[src/rtl/issue_queue.sv]
`default_nettype none
// ============================================================================
//  Module   : issue_queue
//  Purpose  : Age-ordered collapsing issue queue with tag wakeup and
//             oldest-ready select between rename and execute.
//  Revision : 1.0  initial release
// ============================================================================
module issue_queue #(
    parameter int DEPTH_WIDTH   = 3,
    parameter int PREG_WIDTH    = 6,
    parameter int AL_WIDTH      = 5,
    parameter int PAYLOAD_WIDTH = 32
) (
    input  logic                     clk,
    input  logic                     rst_n,
    input  logic                     flush,
    input  logic                     enq_valid,
    output logic                     enq_ready,
    input  logic [PREG_WIDTH-1:0]    enq_rs_tag,
    input  logic [PREG_WIDTH-1:0]    enq_rt_tag,
    input  logic                     enq_rs_ready,
    input  logic                     enq_rt_ready,
    input  logic [PREG_WIDTH-1:0]    enq_rd_tag,
    input  logic [AL_WIDTH-1:0]      enq_al_index,
    input  logic [PAYLOAD_WIDTH-1:0] enq_payload,
    input  logic                     wb_valid,
    input  logic [PREG_WIDTH-1:0]    wb_tag,
    output logic                     iss_valid,
    input  logic                     iss_ready,
    output logic [PREG_WIDTH-1:0]    iss_rs_tag,
    output logic [PREG_WIDTH-1:0]    iss_rt_tag,
    output logic [PREG_WIDTH-1:0]    iss_rd_tag,
    output logic [AL_WIDTH-1:0]      iss_al_index,
    output logic [PAYLOAD_WIDTH-1:0] iss_payload,
    output logic [DEPTH_WIDTH:0]     count
);

    localparam int                   DEPTH   = 1 << DEPTH_WIDTH;
    localparam logic [DEPTH_WIDTH:0] C_DEPTH = (DEPTH_WIDTH+1)'(DEPTH);
    localparam logic [DEPTH_WIDTH:0] C_ONE   = (DEPTH_WIDTH+1)'(1);
    localparam logic [DEPTH_WIDTH:0] C_ZERO  = '0;

    typedef struct packed {
        logic                     valid;
        logic [PREG_WIDTH-1:0]    rs_tag;
        logic                     rs_rdy;
        logic [PREG_WIDTH-1:0]    rt_tag;
        logic                     rt_rdy;
        logic [PREG_WIDTH-1:0]    rd_tag;
        logic [AL_WIDTH-1:0]      al_index;
        logic [PAYLOAD_WIDTH-1:0] payload;
    } entry_t;

    entry_t                 r_q    [DEPTH];
    entry_t                 w_woke [DEPTH];
    entry_t                 w_nxt  [DEPTH];
    entry_t                 w_new;
    logic [DEPTH_WIDTH:0]   r_count;
    logic [DEPTH_WIDTH:0]   w_count_nxt;
    logic [DEPTH_WIDTH:0]   w_ins_pos;
    logic [DEPTH_WIDTH-1:0] w_sel;
    logic                   w_found;
    logic                   w_issue;
    logic                   w_enq;
    logic                   w_wb_live;

    assign count     = r_count;
    assign enq_ready = (r_count != C_DEPTH);
    assign w_enq     = enq_valid && enq_ready;
    assign w_issue   = w_found && iss_ready;
    assign w_wb_live = wb_valid && (wb_tag != '0);

    // Oldest-ready select: scan from the youngest so the lowest index wins.
    always_comb begin
        w_found = 1'b0;
        w_sel   = '0;
        for (int i = DEPTH - 1; i >= 0; i--) begin
            if (r_q[i].valid && r_q[i].rs_rdy && r_q[i].rt_rdy) begin
                w_found = 1'b1;
                w_sel   = DEPTH_WIDTH'(i);
            end
        end
    end

    assign iss_valid    = w_found;
    assign iss_rs_tag   = w_found ? r_q[w_sel].rs_tag   : '0;
    assign iss_rt_tag   = w_found ? r_q[w_sel].rt_tag   : '0;
    assign iss_rd_tag   = w_found ? r_q[w_sel].rd_tag   : '0;
    assign iss_al_index = w_found ? r_q[w_sel].al_index : '0;
    assign iss_payload  = w_found ? r_q[w_sel].payload  : '0;

    always_comb begin
        for (int i = 0; i < DEPTH; i++) begin
            w_woke[i] = r_q[i];
            if (w_wb_live && (r_q[i].rs_tag == wb_tag)) w_woke[i].rs_rdy = 1'b1;
            if (w_wb_live && (r_q[i].rt_tag == wb_tag)) w_woke[i].rt_rdy = 1'b1;
        end
    end

    // Incoming entry sees the same-cycle broadcast so it never misses a wakeup.
    always_comb begin
        w_new.valid    = 1'b1;
        w_new.rs_tag   = enq_rs_tag;
        w_new.rs_rdy   = enq_rs_ready || (enq_rs_tag == '0) || (wb_valid && (wb_tag == enq_rs_tag));
        w_new.rt_tag   = enq_rt_tag;
        w_new.rt_rdy   = enq_rt_ready || (enq_rt_tag == '0) || (wb_valid && (wb_tag == enq_rt_tag));
        w_new.rd_tag   = enq_rd_tag;
        w_new.al_index = enq_al_index;
        w_new.payload  = enq_payload;
    end

    always_comb begin
        w_ins_pos = w_issue ? (r_count - C_ONE) : r_count;
        for (int i = 0; i < DEPTH - 1; i++) begin
            w_nxt[i] = (w_issue && (DEPTH_WIDTH'(i) >= w_sel)) ? w_woke[i+1] : w_woke[i];
        end
        w_nxt[DEPTH-1] = w_issue ? '0 : w_woke[DEPTH-1];
        for (int i = 0; i < DEPTH; i++) begin
            if (w_enq && (w_ins_pos == (DEPTH_WIDTH+1)'(i))) w_nxt[i] = w_new;
        end
        w_count_nxt = r_count + (w_enq ? C_ONE : C_ZERO) - (w_issue ? C_ONE : C_ZERO);
    end

    always_ff @(posedge clk or negedge rst_n) begin
        if (!rst_n) begin
            r_count <= '0;
            for (int i = 0; i < DEPTH; i++) r_q[i] <= '0;
        end else if (flush) begin
            r_count <= '0;
            for (int i = 0; i < DEPTH; i++) r_q[i].valid <= 1'b0;
        end else begin
            r_count <= w_count_nxt;
            for (int i = 0; i < DEPTH; i++) r_q[i] <= w_nxt[i];
        end
    end

endmodule
`default_nettype wire

[config.mk]
export PLATFORM = ihp-sg13g2
export DESIGN_NAME = issue_queue
export DESIGN_NICKNAME = d
export VERILOG_FILES = /design/src/rtl/issue_queue.sv
export SDC_FILE = /design/constraint.sdc
export NUM_CORES = 1
export LEC_CHECK = 0
export ABC_AREA = 1
export BUFFER_PORTS_ARGS = -buffer_cell sg13g2_buf_2
export CAP_MARGIN = 15
export CORE_MARGIN = 35
export CORE_UTILIZATION = 40
export CTS_CLUSTER_SIZE = 6
export DETAILED_ROUTE_END_ITERATION = 8
export GPL_TIMING_DRIVEN = 0
export PLACE_DENSITY_LB_ADDON = 0.25
export SYNTH_ARGS = -nofsm -noshare
export SYNTH_HDL_FRONTEND = slang
export SYNTH_SLANG_ARGS = --single-unit
[constraint.sdc]
create_clock -name clk -period 1.6 [get_ports clk]
set_input_delay 0.16 -clock clk [delete_from_list [all_inputs] [get_ports clk]]
set_output_delay 0.16 -clock clk [all_outputs]
set_load 0.01 [all_outputs]
## After elaboration in Yosys (flattened, before gate mapping)

Index checks and enable logic that the tools add are counted.
Widths: inputs -> output; s select.

- Equality and inequality tests: 26
- Magnitude comparators: 8
- Multipliers: 0
- Shift operators: 0
- Mux-type cells: 68
- $add $sub $neg: 3
- Divide/modulo/power cells: 0
- Bitwise logic cells: 2
- Reduce and logical (&&, ||, !) cells: 88

Operator list:

| kind | number |
|---|---|
| $mux 58 | 16 |
| $bmux 58 s3 | 1 |
| $mux 57 | 2 |
| $eq 6x6->1 | 18 |
| $logic_and 1x1->1 | 52 |
| $mux 1 | 34 |
| $mux 32 | 1 |
| $reduce_bool 3->1 | 10 |
| $mux 3 | 8 |
| $reduce_and 2->1 | 10 |
| $mux 6 | 3 |
| $eq 4x3->1 const B | 4 |
| $reduce_bool 2->1 | 8 |
| $logic_not 6->1 | 2 |
| $ge 3x3->1 const A | 3 |
| $eq 4x2->1 const B | 2 |
| $mux 4 | 2 |
| $ge 1x3->1 const A | 2 |
| $ge 2x3->1 const A | 2 |
| $reduce_bool 6->1 | 1 |
| $mux 5 | 1 |
| $add 4x1->4 | 1 |
| $eq 4x1->1 const B | 1 |
| $ge 4x4->1 const B | 1 |
| 7 further kinds | 10 |

- Flip-flop bits (word level): 468
- Bits in latches: 0
- Output and inout port bits: 61
- Bits in writable memories: 0
- Logic and storage cells: 260
- Input bits: 69
- Memories kept: 0
- Bits in read-only memories: 0

## Logic depth before layout (Yosys ltp)

Gate-level depths: netlist (run 1).

- Depth after elaboration: 16
- Depth in mapped cells: 22
- Gate-level depth less buffers: 17

## Worst setup path before layout (run 1)

Ideal clock, no wire load.

- Path type: reg-to-reg
- From: reg, netlist name r_q[449]
- To: reg, netlist name r_q[353]
- Cell stages (with the launch flop): 23
- Data required time: 1,484 ps
- Setup slack: -63 ps
- Library setup time: 116 ps
- Period minus slack after synthesis: 1,663 ps
- Buffers on the path: 7
- Arrival: 1,547 ps
- Path through: dfrbpq_1 > nand3_1 > buf_4 > nand2_2 > nor2_2 > nand2_2 > buf_8 > nand2_1 > buf_8 > nand2_2 > nand2_2 > nand2b_2 > nor2_2 > buf_8 > nand2_2 > buf_4 > nand2_1 > nand2_2 > inv_2 > buf_16 > buf_16 > nand2_1 > nand2_1

- Word-level cells in the longest chain between the ends: 8
- Elaborated cells on any way between the ends: 12
- Classes of those cells: order compare (1); eq/ne (1); mux (4); reduce/logical (6)

Ends and longest elaborated chain:

| what | RTL line | source |
|---|---|---|
| $logic_and 1x1->1 * | 78 | `if (r_q[i].valid && r_q[i].rs_rdy && r_q[i].rt_rdy) begin` |
| $mux 1 * | 78 |  |
| net iss_valid | 28 | `output logic iss_valid,` |
| $logic_and 1x1->1 * | 70 | `assign w_issue = w_found && iss_ready;` |
| $mux 4 | 113 | `w_ins_pos = w_issue ? (r_count - C_ONE) : r_count;` |
| $eq 4x1->1 | 119 | `if (w_enq && (w_ins_pos == (DEPTH_WIDTH+1)'(i))) w_nxt[i] = w_new;` |
| $logic_and 1x1->1 | 119 |  |
| $reduce_bool 2->1 (no source line) | n/a |  |
| $reduce_and 2->1 (no source line) | n/a |  |

Mark *: on every way through the listed nets, which the timed path passes. The rest lies on a longest branch.
A chain may end at the register's enable or synchronous reset.

## Worst setup path after layout (run 1)

- From: reg, netlist name r_q[50]
- To: out iss_al_index[0]

- Word-level cells in the longest chain between the ends: 15
- Elaborated cells on any way between the ends: 23
- Classes of those cells: mux (20); bitwise (1); reduce/logical (2)

Ends and longest elaborated chain:

| what | RTL line | source |
|---|---|---|
| $logic_and 1x1->1 * (2 in series) | 78 |  |
| $mux 3 (8 in series) | 78 |  |
| $not 3->4 (not written as such) | 89 | `assign iss_al_index = w_found ? r_q[w_sel].al_index : '0;` |
| $bmux 58 s3 | 89 |  |
| $mux 57 (2 in series) | n/a |  |
| $mux 5 * | 89 |  |
| end: declaration | 33 | `output logic [AL_WIDTH-1:0] iss_al_index,` |

Mark *: on every way between the ends. The rest lies on a longest branch, timed or not. The select of a mux whose other input is x is not followed.

==> flow_metrics.py, run 1 <==
metrics = {
    "setup_path": {
        "cp_data_arrival_time_ps": 2230,
        "timing.critical_path.cells": "buf_1 -> nand3_1 -> nand2_2 -> nand2b_2 -> a21oi_2 -> inv_1 -> buf_2 -> buf_8 -> buf_4 -> buf_8 -> buf_8 -> buf_8 -> a21oi_1 -> o21ai_1 -> a21oi_2 -> buf_2",
        "cp_top_family": "buffers and inverters",
        "cp-end-kind": "primary output",
        "start_kind": "flop",
        "worstPathMaxFanout": 8,
        "worst-setup-path-type": "flop to primary output",
        "critical-path-max-stage-delay_ps": 190,
        "critPathMostFrequentCell": "sg13g2_buf_8",
        "cp_data_required_time_ps": 1440,
        "cpMaxStageDelayCell": "sg13g2_dfrbpq_2",
        "r2r_slack_ps": -660,
        "path_buf_inv": 9,
    },
    "power_and_ir_drop": {
        "power_per_cell_area_nw_per_um2": 557,
        "leakage_nw": 4980,
        "vdd_ir_drop_max_mv": 33.8,
    },
    "cts": {
        "sink_count": 468,
        "htree_levels": 4,
        "tritoncts": "built",
        "clock-root-buffer": "sg13g2_buf_16",
        "numCtsBuffers": 95,
        "worstSkewPairLatency_ps": 350,
        "clock_slew_at_reported_path_ffs_ps": 20,
        "cts_hold_repair.buffers": 0,
        "max-clock-path-buffers": 3,
    },
    "sta": {
        "hold_fails_final_rpt": 0,
        "finalCritPeriodShare_pct": 149,
        "timing_max_transition_violations_final": 0,
        "transition_time_at_the_pin_with_the_least_slew_margin_ps": 904,
        "max-slew-margin-rel_pct": 63.9,
        "holdWs_ps": 103,
        "timing.final.setup_violations": 522,
        "clock-skew-final_ps": 9.53,
        "drv_fanout": 1,
        "grt_setup_unrepaired": "true",
        "layout_min_cycle_time_ps": 2390,
        "final_critical_path_setup_slack_ps": -792,
        "maxClockFrequency_mhz": 418,
    },
    "floorplanning": {
        "initial_core_util_pct": 40.7,
        "die_area_um2": 213000,
        "core.rowCount": 102,
        "n_tap_cell": 0,
        "die_y_um": 462,
        "floorplan.die.width_um": 462,
        "design.core.area_um2": 151000,
        "top_level_ports": 130,
    },
    "global_route": {
        "grt_util_all_layers_pct": 15.2,
        "grt_pass1_vias": 36000,
        "grt_start_max_net_pins": 17,
        "antenna_found_initial": 0,
        "grt_pass1_wl_um": 346000,
        "grt_overflow_total": 0,
    },
    "finish": {
        "post-route-util_pct": 54.8,
        "drive_gt1_share_pct": 23.1,
        "design_area_um2": 82700,
        "final-seq-area_um2": 23000,
        "antennaDiodeCount": 0,
        "multiInputGateArea_um2": 32400,
        "fill_cells": 8333,
        "layoutNonFillerInstCount": 5821,
        "num-nets-final": 5890,
        "syn_to_final_growth_pct": 34.7,
    },
    "routing": {
        "route.detailed.drc": 0,
        "detail_route.wl_per_cell_um": 46.4,
        "antenna_left": 0,
        "detail_route.iter0.violations": 4863,
        "detailed_route_wl_um": 270000,
        "routed-via-count": 41400,
        "detail_route.vias_per_cell": 7.12,
        "first_pass_iters": 5,
    },
    "yosys": {
        "synth_largest_type_area_fraction_pct": 37.3,
        "synth_flop_cell": "sg13g2_dfrbpq_1",
        "postSynthAreaPerCell_um2": 12.2,
        "cell_with_the_most_instances_after_synthesis": "sg13g2_nand2_1",
        "synthesis.area_um2": 61400,
        "synth.net_count": 5098,
        "seq_area_frac_synth_pct": 37.3,
        "yosysWarningCount": 1,
        "synth-seq-cells": 468,
        "synthDistinctLibCells": 32,
        "synth_area_leader_cell": "sg13g2_dfrbpq_1",
        "synth_commonest_cells": "sg13g2_nand2_1 (2097), sg13g2_nand3_1 (475), sg13g2_dfrbpq_1 (468), sg13g2_nor2_1 (333), sg13g2_a21oi_1 (263)",
        "top_cells_by_area_synth": "sg13g2_dfrbpq_1 (37%), sg13g2_nand2_1 (25%), sg13g2_nand3_1 (7.0%)",
        "synthesis.instances": 5029,
    },
    "job": {
        "max_cap_viol_count": 0,
    },
    "run_status": {
        "run_status": "finished with violations",
        "violations": "max-fanout violations, negative setup slack",
    },
    "place": {
        "dpl.cell_count": 5548,
        "dpl-instance-area_um2": 65700,
        "routabilityCongestion": 0.542,
        "post-place-ws_ps": -1590,
        "port_buffers": 67,
        "dp_hpwl_um": 206000,
    },
    "min_path": {
        "hold_class": "primary input to flop",
    },
}
## report_power, final
group | switching [mW] | internal, mW
clock | 4.44 | 8.79
combinational | 7.40 | 5.38
sequential | 1.06 | 19.0
total | 12.9 | 33.2
## through the flow
stage | setup TNS [ps] | power [mW]
4_1_cts | -278580 | 43.4
3_3_place_gp | -2527070 | 29.0
6_report | -279390 | 46.1
5_1_grt | -335830 | 47.0
3_5_place_dp | -525860 | 29.7
2_1_floorplan | -5660 | 25.5
## per-layer routing
layer	vias up	share of wire, %	global-route usage (%)	wire (um)
Metal3	3892	43	25.0	117000
Metal4	353	16	4.17	44100
Metal1	17800	-	-	-
Metal5	-	2.0	0.596	5520
Metal2	19400	38	31.9	103000
## worst paths after layout
check,start,endpoint,cells after the start
worst max-delay path,r_q[50],iss_al_index[0],16
worst min register to register,r_q[158],r_q[158],2
worst max register to register,r_q[398],r_q[203],22
max in group asynchronous,rst_n,r_q[412],6
min in group asynchronous,rst_n,r_q[420],3
worst min-delay path,enq_rt_tag[1],r_q[335],5
## kinds of logic after synthesis
logic type / synth area share [%]
DFF: 37.3
and+or+nand+nor: 40.1
xor gates and xnor gates: 1.75
buffers and inverters: 12.2
AOI/OAI and AO/OA: 8.62
## flip-flops by register name, indices dropped and copies added (netlist names)
signal,cells
r_q,464
count,4
## area by class of cell
class	count	area share, %
Inverter	253	1.78
Timing Repair Buffer	708	15.7
Clock buffer	97	5.32
Buffer	485	10.3
Sequential cell	468	27.7
Multi-Input combinational cell	3810	39.2
## repair_timing
item	CTS	global route
pin swaps	88	171
setup buffers	44	146
gates resized for setup	664	912
setup endpoints to repair	520	521
## worst reg2reg max path, stage delays in order (launching register included)
cell             delay (ps)
sg13g2_dfrbpq_1         200
sg13g2_nand3_1          160
sg13g2_nand2_2           70
sg13g2_nor2_2            60
sg13g2_buf_1             80
sg13g2_nand2_2           50
sg13g2_buf_8             80
sg13g2_nand2_2           50
sg13g2_buf_8             90
sg13g2_buf_2             90
sg13g2_nor2_2            80
sg13g2_buf_8            100
sg13g2_nand2_2           70
sg13g2_buf_8            100
sg13g2_buf_8             90
sg13g2_buf_8            100
sg13g2_buf_8            100
sg13g2_buf_8            110
sg13g2_nor2_2            80
sg13g2_nand2_2           70
sg13g2_nand2_1           90
sg13g2_nand2_2           90
sg13g2_nand2_1          110
## cell usage in the layout, fill, tap and decap left out, types with 211 or more instances in the layout
master	n
sg13g2_nand2_1	1811
sg13g2_buf_1	385
sg13g2_buf_8	250
sg13g2_buf_2	231
sg13g2_inv_1	243
sg13g2_nor2_1	323
sg13g2_a21oi_1	211
sg13g2_nand3_1	475
sg13g2_o21ai_1	224
sg13g2_nand2_2	336
sg13g2_dfrbpq_1	450
sg13g2_buf_16	291
Power figures use the tool's default switching activity.
==> run 2: changes to the inputs <==
CORE_MARGIN = not set   (was 35)
==> flow_metrics.py, run 2 (same netlist as run 1, synthesis figures left out) <==
metrics = {
    "run_status": {
        "run_status": "finished with violations",
        "violations": "max-fanout violations, negative setup slack",
    },
    "sta": {
        "transition_time_at_the_pin_with_the_least_slew_margin_ps": 834,
        "layout_min_cycle_time_ps": 2480,
        "holdWs_ps": 103,
        "timing_max_transition_violations_final": 0,
        "maxClockFrequency_mhz": 404,
        "clock-skew-final_ps": 15.1,
        "grt_setup_unrepaired": "true",
        "hold_fails_final_rpt": 0,
        "drv_fanout": 1,
        "final_critical_path_setup_slack_ps": -878,
        "max-slew-margin-rel_pct": 66.7,
        "timing.final.setup_violations": 522,
        "finalCritPeriodShare_pct": 155,
    },
    "finish": {
        "layoutNonFillerInstCount": 5856,
        "final_common_cell": "sg13g2_nand2_1",
        "most-common-layout-cells": "sg13g2_nand2_1 (1854), sg13g2_nand3_1 (475), sg13g2_dfrbpq_1 (448), sg13g2_buf_1 (413), sg13g2_nor2_1 (317)",
        "design_area_um2": 83200,
        "num-nets-final": 5925,
        "syn_to_final_growth_pct": 35.3,
        "post-route-util_pct": 54.5,
        "antennaDiodeCount": 0,
        "largest_reg_flops": 464,
        "fill_cells": 8377,
        "largest_reg_by_ff_count": "r_q",
        "drive_gt1_share_pct": 22.8,
    },
    "cts": {
        "sink_count": 468,
        "tritoncts": "built",
        "max-clock-path-buffers": 3,
        "clock-root-buffer": "sg13g2_buf_16",
        "htree_levels": 4,
        "clock_slew_at_reported_path_ffs_ps": 30,
        "worstSkewPairLatency_ps": 350,
        "numCtsBuffers": 95,
    },
    "setup_path": {
        "r2r_cells": 23,
        "critical_r2r_launch": "r_q[456]",
        "cp_data_required_time_ps": 1440,
        "cp_data_arrival_time_ps": 2320,
        "cp-end-kind": "primary output",
        "r2r-end": "r_q[390]",
        "worst-setup-path-type": "flop to primary output",
        "r2r_slack_ps": -690,
        "start_kind": "flop",
        "worstPathMaxFanout": 8,
    },
    "floorplanning": {
        "n_tap_cell": 0,
        "initial_core_util_pct": 40.3,
        "floorplan.die.width_um": 427,
        "design.core.area_um2": 152000,
        "die_area_um2": 182000,
        "top_level_ports": 130,
        "core.rowCount": 103,
        "die_y_um": 427,
    },
    "job": {
        "max_cap_viol_count": 0,
    },
    "routing": {
        "first_pass_iters": 7,
        "metal4_length_um": 47400,
        "detail_route.iter0.violations": 4722,
        "antenna_left": 0,
        "detail_route.vias_per_cell": 7.07,
        "detail_route_metal3_wl_um": 117000,
        "metal2_layer_wirelength_in_the_final_routing_um": 102000,
        "routed-via-count": 41400,
        "route.detailed.drc": 0,
        "detailed_route_wl_um": 272000,
        "detail_route.wl_per_cell_um": 46.5,
    },
    "place": {
        "routabilityCongestion": 0.536,
        "port_buffers": 67,
        "dp_hpwl_um": 205000,
        "dpl.cell_count": 5549,
        "dpl-instance-area_um2": 65700,
    },
    "global_route": {
        "grt_pass1_vias": 36200,
        "antenna_found_initial": 1,
        "grt_start_max_net_pins": 17,
        "grt_overflow_total": 0,
        "grt_pass1_wl_um": 350000,
        "grt_util_all_layers_pct": 18.1,
    },
    "min_path": {
        "hold_class": "primary input to flop",
        "hold_path.startpoint": "enq_rt_tag[2]",
        "hold-path-cell-count": 5,
        "timing.hold.worst_endpoint": "r_q[336]",
    },
    "power_and_ir_drop": {
        "leakage_nw": 5080,
        "vdd_ir_drop_max_mv": 34.4,
        "finalPower_mw": 46.3,
        "power_per_cell_area_nw_per_um2": 557,
    },
}
==> run 2: power by group <==
group          total [mW]  internal [mW]  switching [mW]
logic                12.9           5.35            7.52
clock network        13.3           8.79            4.53
registers            20.1           19.0            1.06
==> run 2: area by class of cell <==
class                   instances  area, um^2  share of cell area, %
plain buffers                 485        8720                   10.5
clock buffers                  97        4400                   5.29
inverters                     253        1470                   1.77
multi-input cells            3810       32300                   38.9
flip-flops and latches        468       23000                   27.6
repair buffers                743       13300                   16.0
==> run 2: worst max path at each step <==
stage	start	slack (ps)	cells past startpoint	to
floorplan	r_q[463]	-40	22	r_q[401]
global placement	rst_n	-5360	1	r_q[51]
detailed placement	r_q[50]	-1600	21	iss_payload[0]
CTS	r_q[449]	-730	18	iss_payload[2]
global route	r_q[231]	-970	15	iss_payload[29]
finish	r_q[231]	-880	15	iss_payload[29]
==> run 2: routing by layer <==
layer	track usage [%]	part of all wire, %	vias to the layer above
Metal2	38.5	37	19300
Metal1	-	-	17900
Metal4	4.98	17	443
Metal5	0.586	2.2	-
Metal3	29.6	43	3827
==> run 2: what timing repair did <==
action                                 4_1_cts  5_1_grt
setup buffers                              133      100
gates cloned                                 0        0
resized for setup                         1017      581
setup endpoints to repair                  522      522
endpoints found under the hold margin        0        0
pin swaps                                  110      134
hold buffers                                 0        0
==> run 2: critical path: stages (launching register included) <==
cell and delay (ps):
sg13g2_dfrbpq_1 210, sg13g2_nand3_1 70, sg13g2_nand2_1 80, sg13g2_nand2b_1 150, sg13g2_a21oi_2 170, sg13g2_inv_2 60
sg13g2_buf_8 80, sg13g2_buf_16 80, sg13g2_buf_8 80, sg13g2_buf_16 80, sg13g2_buf_4 110, sg13g2_buf_16 100
sg13g2_a21oi_1 170, sg13g2_o21ai_1 220, sg13g2_a21oi_2 160, sg13g2_buf_2 120
==> run 2: through the flow <==
step                setup WS [ps]  setup TNS (ps)
floorplan                   -38.5           -5660
global placement            -5360        -2539120
detailed placement          -1600         -522060
CTS                          -735         -241410
global route                 -970         -349140
finish                       -878         -273810
